### src/rtl/core7_dct_arbiter.sv
// Round-robin arbiter sharing one data-trace capture sink among the Core7 Nios II cores.
// Zero-count words are acknowledged and discarded; end-of-test drain sequencing drives test_has_ended.
module core7_dct_arbiter #(
   parameter int unsigned NUM_REQ = 7,
   parameter int unsigned ID_W    = 3,
   parameter int unsigned DATA_W  = 30,
   parameter int unsigned CNT_W   = 4
) (
   input  logic                      clk,
   input  logic                      reset_n,
   input  logic [NUM_REQ-1:0]        req,
   input  logic [NUM_REQ*DATA_W-1:0] req_buffer,
   input  logic [NUM_REQ*CNT_W-1:0]  req_count,
   output logic [NUM_REQ-1:0]        req_ack,
   output logic                      tr_valid,
   output logic [DATA_W-1:0]         tr_data,
   output logic [CNT_W-1:0]          tr_count,
   output logic [ID_W-1:0]           tr_core,
   input  logic                      tr_ready,
   input  logic                      test_ending,
   output logic                      test_has_ended,
   output logic [7:0]                drop_count
);

   typedef enum logic [1:0] {ST_RUN, ST_DRAIN, ST_ENDED} state_e;

   state_e             state_q, state_d;
   logic [ID_W-1:0]    last_q, last_d;
   logic               valid_q, valid_d;
   logic [DATA_W-1:0]  data_q, data_d;
   logic [CNT_W-1:0]   count_q, count_d;
   logic [ID_W-1:0]    core_q, core_d;
   logic [7:0]         drop_q, drop_d;
   logic               ended_q, ended_d;

   logic               found;
   logic [ID_W-1:0]    winner;
   logic [DATA_W-1:0]  win_data;
   logic [CNT_W-1:0]   win_cnt;
   logic               reg_free;
   logic               arb_en;
   logic               accept;
   logic               win_zero;
   logic               load;
   int unsigned        pos;

   // Search starts just past the last accepted core and wraps modulo NUM_REQ.
   always_comb begin
      found  = 1'b0;
      winner = '0;
      pos    = 0;
      for (int unsigned i = 1; i <= NUM_REQ; i++) begin
         pos = int'(last_q) + i;
         if (pos >= NUM_REQ) pos = pos - NUM_REQ;
         if (!found && req[ID_W'(pos)]) begin
            found  = 1'b1;
            winner = ID_W'(pos);
         end
      end
   end

   always_comb begin
      win_data = '0;
      win_cnt  = '0;
      for (int unsigned j = 0; j < NUM_REQ; j++) begin
         if (winner == ID_W'(j)) begin
            win_data = req_buffer[j*DATA_W +: DATA_W];
            win_cnt  = req_count[j*CNT_W +: CNT_W];
         end
      end
   end

   always_comb begin
      reg_free = !valid_q || tr_ready;
      arb_en   = (state_q != ST_ENDED) && reset_n;
      win_zero = (win_cnt == '0);
      accept   = arb_en && found && (win_zero || reg_free);
      load     = accept && !win_zero;

      req_ack = '0;
      if (accept) req_ack[winner] = 1'b1;

      last_d  = accept ? winner : last_q;
      data_d  = load ? win_data : data_q;
      count_d = load ? win_cnt  : count_q;
      core_d  = load ? winner   : core_q;

      valid_d = valid_q;
      if (load)                     valid_d = 1'b1;
      else if (valid_q && tr_ready) valid_d = 1'b0;

      drop_d = drop_q;
      if (accept && win_zero && (drop_q != 8'hFF)) drop_d = drop_q + 8'd1;

      state_d = state_q;
      case (state_q)
         ST_RUN:   if (test_ending) state_d = ST_DRAIN;
         ST_DRAIN: if ((req == '0) && !valid_q) state_d = ST_ENDED;
         default:  state_d = ST_ENDED;
      endcase
      ended_d = (state_d == ST_ENDED);
   end

   always_ff @(posedge clk or negedge reset_n) begin
      if (!reset_n) begin
         state_q <= ST_RUN;
         last_q  <= ID_W'(NUM_REQ - 1);
         valid_q <= 1'b0;
         data_q  <= '0;
         count_q <= '0;
         core_q  <= '0;
         drop_q  <= '0;
         ended_q <= 1'b0;
      end else begin
         state_q <= state_d;
         last_q  <= last_d;
         valid_q <= valid_d;
         data_q  <= data_d;
         count_q <= count_d;
         core_q  <= core_d;
         drop_q  <= drop_d;
         ended_q <= ended_d;
      end
   end

   assign tr_valid       = valid_q;
   assign tr_data        = data_q;
   assign tr_count       = count_q;
   assign tr_core        = core_q;
   assign drop_count     = drop_q;
   assign test_has_ended = ended_q;

endmodule

### config.mk
export PLATFORM = asap7
export DESIGN_NAME = core7_dct_arbiter
export DESIGN_NICKNAME = d
export VERILOG_FILES = /design/src/rtl/core7_dct_arbiter.sv
export SDC_FILE = /design/constraint.sdc
export NUM_CORES = 1
export LEC_CHECK = 0
export BUFFER_PORTS_ARGS = -buffer_cell BUFx2_ASAP7_75t_R
export CAP_MARGIN = 40
export CORE_ASPECT_RATIO = 1.2
export CORE_MARGIN = 0.5
export CORE_UTILIZATION = 45
export CORNER = TC
export DETAILED_ROUTE_END_ITERATION = 16
export HOLD_SLACK_MARGIN = 10.0
export PLACE_DENSITY_LB_ADDON = 0.3
export SETUP_SLACK_MARGIN = 2.0
export SLEW_MARGIN = 20
export SYNTH_ARGS = -nofsm -noshare
export SYNTH_HDL_FRONTEND = slang
export SYNTH_SLANG_ARGS = --single-unit
### constraint.sdc
# times in ps, capacitances in fF
create_clock -name clk -period 680 [get_ports clk]
set_input_delay 68 -clock clk [delete_from_list [all_inputs] [get_ports clk]]
set_output_delay 68 -clock clk [all_outputs]
set_load 3 [all_outputs]
==> run metrics, run 1 <==
sequential share of the synthesized area=0.2377; Clock Skew=4.908 ps; GRT Total Usage=0.1523; Adder-Cell Fraction of Synth Area=0; Synth top area share=0.2377; sequence of cells on the critical path=BUFx6f, XNOR2x2, AND2x2, OR4x1, AOI22x1, NAND3x2, OR4x1, OA211x2, AND2x4, OA211x2, OR5x1, OR4x1, AOI21x1, BUFx3, AND3x1, BUFx3; Hold WC Path Type=primary input to flip-flop; Fin. Hold Viols=0; die area=208.7 µm²; vias per std cell=7.744; # setup viols final=7; PD cells=3382 nW/µm²; fraction of layout cells with a size suffix above 1=0.5666; Worst R2R End=tr_data[24]; post-synthesis simple-gate area fraction=0.2063; Die Height=15.73 µm; synthesized flop and latch total=51; Placement Cell Area=106.5 µm²; DRT antenna net count=0; Max FO, Critical Path=6; Slew @ Worst Pin=164.7 ps; Area Overhead vs Synth=34.56%; largest net degree at the start of global routing=52; Critical R2R Launch=last_q[2]; YS warnings=1; Buf+Inv Stages, Crit Path=3; GR Overflow Total=0; most used cell, CP=OR4x1; Final Wtd Congestion=0.6274; DP HPWL=2161 µm; io pins=303; Worst EP required=612 ps; Clock Latency Late Sink=60 ps; average cell area after synthesis=0.1299 µm²; Hold Crit Depth=2; Critical Path Max Stage Delay=78 ps; CTS tree=done; complex-gate fraction of the synthesized area=0.4247; Leakage=87.16 nW; normalized max-slew margin=0.4853; vias in the first global route=7,489; top_reg_cell synth=DFFASRHQNx1; Hold Path Sink=state_q[0]; CORE AREA=177.9 µm²; Synth Instances=626; delay-heaviest family, CP=simple AND/OR/NAND/NOR gates; DR WL/cell=2.534 µm; clk sink count=51; worst setup margin=-42.06 ps; largest cells by area after synthesis=DFFASRHQNx1 24%, AO21x1 7.5%, OA31x2 7.3%; Port Buffers=302; RSZ-0062 raised after global routing=true; Cell Rows=54; Num CTS Buffers=5; CTS Root Cell=BUFx4; Reg clk slew, reported paths=30 ps; failing checks=setup timing; chip width=13.27 µm; routed wire length=2747 µm; Final Instance Area=109.4 µm²; Async SR Flop Fraction=1.000; DRC=0; Max-Cap Viols=0; Slew Limit Fails=0; Fill cells=1,058; via count=8,395; Setup crit start kind=flip-flop; fmax=1385 MHz; drt pass-1 iters=4; pre-CTS WS=21.48 ps; status=finished, violations left; Reg2Reg Depth=16; most numerous cell in the Yosys netlist=AO21x1; first-pass GRT wire length=4025 µm; Hold Crit Start=test_ending; nets=1,225; r2r setup slk=14 ps; Slowest-stage cell, CP=DFFASRHQNx1; mapped cell area=81.33 µm²; Worst EP arrival=654 ps; diode count=0; most instantiated cells after synthesis=70 x AO21x1, 57 x INVx1, 51 x DFFASRHQNx1; post-synthesis cell type count=43; DR iter-0 viols=211; H-tree Lvls=2; largest family of logic cells by synthesized area=compound AO/OA/AOI/OAI gates; Crit Path Class=flip-flop to output port; CP Capture Type=output port; Initial Util=0.4571; clk buf depth=2; Max VDD drop=1015 µV; cell taking the most area after synthesis=DFFASRHQNx1; fin crit share=1.062; min Tclk post-route=722.1 ps; XOR/XNOR Fraction of Synth Area=0.02617
## layout make-up
cell class / count / area [µm²] / share of cell area
clock buffer: 6 / 0.6853 / 0.006262
timing repair buffer: 353 / 27.34 / 0.2498
sequential: 51 / 19.33 / 0.1767
inverter: 58 / 2.581 / 0.02358
tap: 108 / 3.149 / 0.02878
multi-input combinational: 456 / 54.00 / 0.4935
clock inverter: 1 / 0.1166 / 0.001066
tie: 51 / 2.231 / 0.02038
## worst reg2reg max path, stage by stage (launching register included)
cell	delay [ps]
DFFASRHQNx1	78
BUFx6f	30
XNOR2x2	37
AND2x2	20
OR4x1	41
AOI22x1	32
NAND3x2	22
OR4x1	40
OA211x2	45
AND2x4	27
OA211x2	35
OR5x1	42
OR4x1	47
BUFx3	42
NAND2x2	26
BUFx6f	37
OA31x2	48
## state kept, by name, indices dropped and copies added (netlist names)
name	count
drop_count	8
last_q	3
state_q	1
test_has_ended	1
tr_core	3
tr_count	4
tr_data	30
tr_valid	1
## metrics by stage
step / power [mW] / std cells / TNS [ps] / hold WS (ps) / utilization
2_1_floorplan: 0.2665 / 676 / 0 / 41.33 / -
3_3_place_gp: 0.3162 / 1065 / 0 / 58.48 / 0.5987
3_5_place_dp: 0.3164 / 1065 / 0 / 59.82 / 0.5987
4_1_cts: 0.3652 / 1077 / -234.0 / 33.20 / 0.6087
5_1_grt: 0.3811 / 1084 / -357.1 / 31.36 / 0.6150
6_report: 0.3701 / 1084 / -262.6 / 34.14 / 0.6150
## per-layer routing
metal,track usage,wire length [µm],up-vias
M7,0,1,-
M6,0,0,2
M5,0.04041,155,4
M4,0.06218,478,197
M3,0.2963,1248,835
M2,0.3465,863,4329
M1,-,-,3028
## layout by cell type, fill, tap and decap left out, drive strengths merged, types with 6 or more instances in the layout
master     instances
TIEHI             51
DFFASRHQN         51
AOI22              6
INV               59
AO222             31
AO32              14
OA31              27
OAI21              6
BUF              359
AO221             14
AND2              47
AO21              70
NOR2              17
XNOR2             12
OA211             13
OA21              38
AO22              34
AND3              36
OR4               20
OR2               10
OR3               12
OR5                6
NAND2             20
## repair_timing
action                     4_1_cts  5_1_grt
hold buffers                     0        0
setup buffers                    3        6
pin swaps                        0        4
gates resized for setup         16       11
gates cloned                     2        2
setup endpoints to repair        7       29
## report_power, final
part	total [mW]	switching (mW)	internal [mW]
Sequential	0.0641	0.00144	0.0627
Combinational	0.258	0.134	0.124
Clock	0.0484	0.0289	0.0194
## kinds of logic (layout without fill, tap and decap cells)
logic type	Yosys count	in the layout
AO/OA/AOI/OAI	264	264
AND/OR/NAND/NOR	178	179
buffers and inverters	119	418
flip-flops	51	51
XOR/XNOR	13	13
other	1	51
## how the worst max path moves through the flow
stage / from / end / slack, ps / cells after the start
finish: last_q[2] / req_ack[6] / -42 / 16
floorplan: last_q[1] / req_ack[6] / 20 / 19
CTS: last_q[2] / req_ack[6] / -39 / 16
detailed placement: last_q[1] / tr_data[24] / 21 / 17
global placement: last_q[2] / req_ack[0] / 29 / 16
global route: last_q[2] / req_ack[6] / -55 / 16
Power figures use the tool's default switching activity.
==> run 2: changes to the inputs <==
--- a/config.mk
+++ b/config.mk
@@ -13,7 +13,7 @@
 export CORNER = TC
 export DETAILED_ROUTE_END_ITERATION = 16
 export HOLD_SLACK_MARGIN = 10.0
-export PLACE_DENSITY_LB_ADDON = 0.3
+export PLACE_DENSITY = 0.77
 export SETUP_SLACK_MARGIN = 2.0
 export SLEW_MARGIN = 20
 export SYNTH_ARGS = -nofsm -noshare
==> run 2 against run 1 <==
Against the previous run:
- combinational power barely moved
- the flow still finishes with violations (setup timing)
- register-to-register slack improved by 5 ps
- die area did not move
- highest routed layer is now M5
- core utilization rose by 0.40 points
- sequential power barely moved
- sequential share of layout area fell by 0.11 points
- power rose by 0.72%
==> run metrics, run 2 (synthesis gave the netlist of run 1 again) <==
status=finished, violations left; failing checks=setup timing; Max-Cap Viols=0 (unchanged); CTS Root Cell=BUFx4; diode count=0 (unchanged); normalized max-slew margin=0.4118 (-0.07344); Num CTS Buffers=5 (unchanged); Worst EP arrival=655 ps (about the same); fraction of layout cells with a size suffix above 1=0.5732 (+0.006585); die area=208.7 µm² (unchanged); via count=8,337 (-0.69%); Max VDD drop=1247 µV (+23%); drt pass-1 iters=4 (unchanged); min Tclk post-route=723.3 ps (+1.227 ps); WP depth=17 (+1); chip width=13.27 µm (unchanged); most common cell after layout, fill and taps aside=BUFx2; DR WL/cell=2.500 µm (-1.4%); Leakage=88.03 nW (+1.0%); sequence of cells on the critical path=BUFx10, XNOR2x2, AND2x2, OR4x1, AOI22x1, NAND3x2, BUFx3, OA221x2, AND3x4, AND2x2, OA211x2, OR5x1, OR4x1, AOI21x1, BUFx6f, AND3x1, BUFx3; Clock Latency Late Sink=60 ps (about the same); Worst EP required=612 ps (about the same); PD cells=3384 nW/µm² (about the same); Cell Count, Final, Fillers Out=1,085 (+0.092%); Fin. Hold Viols=0 (unchanged); io pins=303 (unchanged); Worst R2R End=tr_data[19]; Placement Cell Area=106.1 µm² (-0.41%); max reg flops=30 (unchanged); Final Power=372.8 µW (+0.72%); Final Wtd Congestion=0.6140 (-2.1%); largest net degree at the start of global routing=52 (unchanged); worst setup margin=-43.28 ps (-1.227 ps); nets=1,225 (unchanged); Initial Util=0.4571 (unchanged); Die Height=15.73 µm (unchanged); Slew @ Worst Pin=188.2 ps (+23.50 ps); Slowest-stage cell, CP=DFFASRHQNx1; Final Instance Area=110.2 µm² (+0.65%); Area Overhead vs Synth=35.44%; DRC=0 (unchanged); clk sink count=51 (unchanged); r2r setup slk=19 ps (+5 ps); Slew Limit Fails=0 (unchanged); Crit Path Class=flip-flop to output port; Critical R2R Launch=last_q[2]; Hold WC Path Type=primary input to flip-flop; CORE AREA=177.9 µm² (unchanged); GR Overflow Total=0 (unchanged); DP HPWL=2115 µm (-2.1%); fmax=1383 MHz (-0.17%); Critical Path Source=last_q[2]; delay-heaviest family, CP=simple AND/OR/NAND/NOR gates; routed wire length=2712 µm (-1.3%); CP Capture Type=output port; Cell Rows=54 (unchanged); first-pass GRT wire length=4003 µm (-0.55%); Cells after DPL=1,058 (-0.66%); Critical Path Max Stage Delay=68 ps (-10 ps); Max FO, Critical Path=13 (+7); Port Buffers=302 (unchanged); last element of the critical path=req_ack[6]; clk buf depth=2 (unchanged); Setup crit start kind=flip-flop; vias per std cell=7.684 (-0.78%); DR iter-0 viols=235 (+11%); Clock Skew=4.565 ps (-0.3431 ps); # setup viols final=7 (unchanged); GRT Total Usage=0.1516 (-0.0007647); RSZ-0062 raised after global routing=true; DRT antenna net count=0 (unchanged); CTS tree=done; Buf+Inv Stages, Crit Path=4 (+1); Reg clk slew, reported paths=30 ps (about the same); vias in the first global route=7,556 (+0.89%); Reg2Reg Depth=17 (+1); fin crit share=1.064 (+0.001805); H-tree Lvls=2 (unchanged); commonest non-fill, non-tap cells in the layout=297 x BUFx2, 70 x AO21x1, 55 x INVx1; setup TNS=-264.5 ps (-1.950 ps)
-- run 2: report_power, final --
part / internal [mW] / switching (mW)
clock network: 0.0159 / 0.0314
registers: 0.0627 / 0.00140
logic: 0.127 / 0.135
total: 0.205 / 0.168
-- run 2: worst reg2reg max path: cells and delay by family, from the launching register on --
family,cells,stage delay [ps]
flops,1,68
xor+xnor,1,43
compound gates,5,166
simple gates,7,230
buf+inv,4,151
-- run 2: layout make-up --
class                   instances  area (µm²)
clock buffers                   5      0.5103
clock inverters                 3      0.4811
fillers                       982       67.78
inverters                      58       2.610
multi-input cells             456       54.34
flip-flops and latches         51       19.33
well taps                     108       3.149
tie cells                      51       2.231
repair buffers                353       27.50
-- run 2: how the worst min path moves through the flow --
stage / from / to / slack (ps) / cells past startpoint
2_1_floorplan: reset_n / last_q[1] / 41 / 0
3_5_place_dp: test_has_ended / test_has_ended / 59 / 1
3_3_place_gp: test_has_ended / test_has_ended / 58 / 1
6_report: test_ending / state_q[0] / 34 / 2
5_1_grt: test_ending / state_q[0] / 31 / 2
4_1_cts: test_ending / state_q[0] / 33 / 2
-- run 2: layer usage --
layer / wire length (µm) / GRT usage
M7: 0 / 0
M6: 0 / 0
M5: 140 / 0.03546
M4: 410 / 0.05460
M3: 1283 / 0.3077
M2: 878 / 0.3403
-- run 2: metrics by stage --
stage | worst slack [ps] | util | hold slack (ps)
detailed placement | 3.723 | 0.5963 | 59.10
floorplan | 20.16 | - | 41.33
global route | -58.78 | 0.6191 | 30.67
global placement | 11.79 | 0.5963 | 58.12
CTS | -35.44 | 0.6145 | 33.40
finish | -43.28 | 0.6191 | 34.38
-- run 2: repair_timing --
item                                    4_1_cts  5_1_grt
pin swaps                                     8        4
cloned                                        4        0
resized for setup                            26        5
setup buffers                                10        5
endpoints found under the hold margin         0        0
hold buffers                                  0        0
endpoints found under the setup margin       13       33
==> run 3: changes to the inputs <==
--- a/config.mk
+++ b/config.mk
@@ -5,15 +5,18 @@
 export SDC_FILE = /design/constraint.sdc
 export NUM_CORES = 1
 export LEC_CHECK = 0
+export ABC_AREA = 1
 export BUFFER_PORTS_ARGS = -buffer_cell BUFx2_ASAP7_75t_R
 export CAP_MARGIN = 40
+export CELL_PAD_IN_SITES_DETAIL_PLACEMENT = 1
+export CELL_PAD_IN_SITES_GLOBAL_PLACEMENT = 1
 export CORE_ASPECT_RATIO = 1.2
-export CORE_MARGIN = 0.5
-export CORE_UTILIZATION = 45
+export CORE_MARGIN = 2
+export CORE_UTILIZATION = 38
 export CORNER = TC
 export DETAILED_ROUTE_END_ITERATION = 16
 export HOLD_SLACK_MARGIN = 10.0
-export PLACE_DENSITY = 0.77
+export PLACE_DENSITY_LB_ADDON = 0.1
 export SETUP_SLACK_MARGIN = 2.0
 export SLEW_MARGIN = 20
 export SYNTH_ARGS = -nofsm -noshare
==> run 3 against run 2 <==
Against the previous run:
- synthesized area up 13%
- clock skew decreased by 0.41 ps
- the run still ends with setup timing unresolved
- core utilization shrank 7.9 points
- wire length rose by 37%
- power is 39% lower
- synthesized cell count increased by 19%
- cell count grew 18%
==> run metrics, run 3 <==
mapped cell area=92.31 µm² (+13%); Die Height=21.07 µm (+34%); cell taking the most area after synthesis=DFFASRHQNx1; Max-Cap Viols=0 (unchanged); CP Capture Type=output port; Cell Rows=62 (+15%); post-synthesis cell type count=38 (-12%); sequential share of the synthesized area=0.2094 (-0.02827); Synth top area share=0.2094 (-0.02827); Hold WC Path Type=primary input to flip-flop; Num CTS Buffers=5 (unchanged); DP HPWL=3063 µm (+45%); io pins=303 (unchanged); Worst EP required=612 ps (about the same); Slew @ Worst Pin=194.2 ps (+6.023 ps); synthesized flop and latch total=51 (unchanged); DRT antenna net count=0 (unchanged); nets=1,407 (+15%); largest cells by area after synthesis=DFFASRHQNx1 21%, OAI21x1 13%, AO32x1 7.2%; Critical R2R Launch=last_q[0]; average cell area after synthesis=0.1236 µm² (-4.9%); Initial Util=0.3897 (-0.06732); fraction of layout cells with a size suffix above 1=0.4297 (-0.1435); status=finished, violations left; failing checks=setup timing; Net Sw Frac=0.4474 (-0.002168); Synth Instances=747 (+19%); fmax=1360 MHz (-1.6%); Max FO, Critical Path=8 (-5); CTS tree=done; Worst EP arrival=667 ps (+12 ps); normalized max-slew margin=0.3930 (-0.01882); Area Overhead vs Synth=38.54%; # setup viols final=7 (unchanged); CORE AREA=236.8 µm² (+33%); Final Instance Area=127.9 µm² (+16%); commonest non-fill, non-tap cells in the layout=295 x BUFx2, 100 x OAI21x1, 96 x INVx1; DR iter-0 viols=173 (-26%); RSZ-0062 raised after global routing=true; Clock Skew=4.153 ps (-0.4124 ps); GR Overflow Total=0 (unchanged); H-tree Lvls=2 (unchanged); most common cell after layout, fill and taps aside=BUFx2; Port Buffers=302 (unchanged); Hold Crit Start=test_ending; Comb power frac=0.536 (-0.165); Crit Path Class=flip-flop to output port; first-pass GRT wire length=5253 µm (+31%); Reg2Reg Depth=26 (+9); Fin. Hold Viols=0 (unchanged); Async SR Flop Fraction=1.000 (unchanged); largest net degree at the start of global routing=52 (unchanged); Placement Cell Area=120.3 µm² (+13%); sequential power share=0.248 (+0.076); Hold Crit Depth=3 (+1); top_reg_cell synth=DFFASRHQNx1; cell internal pwr=126.3 µW (-38%); max reg flops=30 (unchanged); Clock Latency Late Sink=61 ps (about the same); Critical Path Source=last_q[0]; GRT Total Usage=0.1133 (-0.03829); vias in the first global route=8,619 (+14%); Slew Limit Fails=0 (unchanged); CTS Root Cell=BUFx4; fin crit share=1.081 (+0.01760); cts hold-fix bufs=0 (unchanged); die area=384.1 µm² (+84%); clock share of power=0.216 (+0.089); drt pass-1 iters=4 (unchanged); WL M4=581 µm (+42%); via count=9,150 (+9.8%); YS warnings=1 (unchanged); most instantiated cells after synthesis=100 x INVx1, 100 x OAI21x1, 65 x NAND2x1; DRC=0 (unchanged); clk buf depth=2 (unchanged); diode count=0 (unchanged); clk sink count=51 (unchanged); routed wire length on M3=1661 µm (+29%); routed wire length=3722 µm (+37%); vias per std cell=7.132 (-7.2%); setup TNS=-373.1 ps (-108.6 ps); Final Power=228.8 µW (-39%); Leakage=111.6 nW (+27%); DR WL/cell=2.901 µm (+16%); net switching power=102.4 µW (-39%); chip width=18.23 µm (+37%); Max VDD drop=856.9 µV (-31%); PD cells=1789 nW/µm² (-47%); Final Wtd Congestion=0.6145 (about the same); Reg clk slew, reported paths=31 ps (about the same); worst setup margin=-55.25 ps (-11.97 ps); min Tclk post-route=735.3 ps (+11.97 ps); wl on M2=1171 µm (+33%); Setup crit start kind=flip-flop
run 3: changes by cell type after synthesis, moves of 32 or more:
cell,previous run,this run
OAI21x1,6,100
NAND2x1,19,65
AO32x1,14,57
INVx1,57,100
NOR3x1,1,41
AO21x1,70,34
NOR2x1,16,50
AND2x2,44,11
AOI21x1,1,33
run 3: area by class of cell:
type                       count  area, µm²
tie                           51      2.231
tap                          124      3.616
inverter                     110      5.220
timing repair buffer         397      31.65
timing repair inverter         6     0.7144
fill                        1881      109.0
multi-input combinational    536      64.31
clock inverter                 3     0.2916
clock buffer                   5     0.5103
sequential                    51      19.33
run 3: metrics by stage:
stage	hold slack [ps]	worst slack (ps)	utilization	instances
finish	19.25	-55.25	0.5400	1283
global route	17.77	-82.39	0.5400	1283
CTS	17.00	-59.84	0.5253	1256
detailed placement	58.90	-10.47	0.5078	1222
global placement	58.07	-4.928	0.5078	1222
floorplan	41.33	1.199	-	797
run 3: worst paths after layout:
kind / end / slack [ps]
min: state_q[0] / 19
max: req_ack[1] / -55
min in group asynchronous: tr_count[3] / 40
max in group asynchronous: last_q[1] / 572
min reg2reg: test_has_ended / 58
max reg2reg: tr_count[2] / 8
run 3: logic make-up after synthesis:
group           count (synthesis)  share of synthesized area
xor+xnor                       12                    0.02101
buf+inv                       160                     0.1061
flops                          51                     0.2094
other cells                     1                  0.0004739
simple gates                  252                     0.3236
compound gates                271                     0.3393
run 3: what timing repair did:
item	in CTS	in global routing
gates resized for setup	27	33
setup buffers	24	23
gates cloned	2	6
pin swaps	39	44
endpoints found under the setup margin	7	52
run 3: per-layer routing:
layer | global-route usage | share of wire | up-vias
M1 | - | - | 3381
M2 | 0.2131 | 0.31 | 4910
M3 | 0.2108 | 0.45 | 684
M4 | 0.08108 | 0.16 | 171
M5 | 0.05580 | 0.082 | 4
M6 | 0 | 0 | 0
M7 | 0 | 0 | -
run 3: worst max-delay path: stages (launching register included):
cell and delay (ps):
DFFASRHQNx1 70, BUFx6f 28, XNOR2x2 45, INVx2 16, AOI21x1 29, INVx2 14
AO21x1 24, AND2x2 20, AOI21x1 15, BUFx3 27, NAND3x1 13, NOR2x1 16
NOR2x1 19, NAND3x2 24, BUFx6f 23, OAI21x1 27, NOR2x1 19, NOR2x1 17
NAND2x1 25, NOR3x2 25, NAND2x2 17, OAI21x1 28, AND3x4 37, BUFx6f 18
run 3: power groups by stage:
stage	logic, mW	clock network (mW)	registers (mW)
after floorplan	0.0746	0	0.0586
after global placement	0.115	0	0.0587
after detailed placement	0.115	0	0.0587
after CTS	0.120	0.0502	0.0568
after global routing	0.128	0.0522	0.0569
final	0.123	0.0494	0.0568
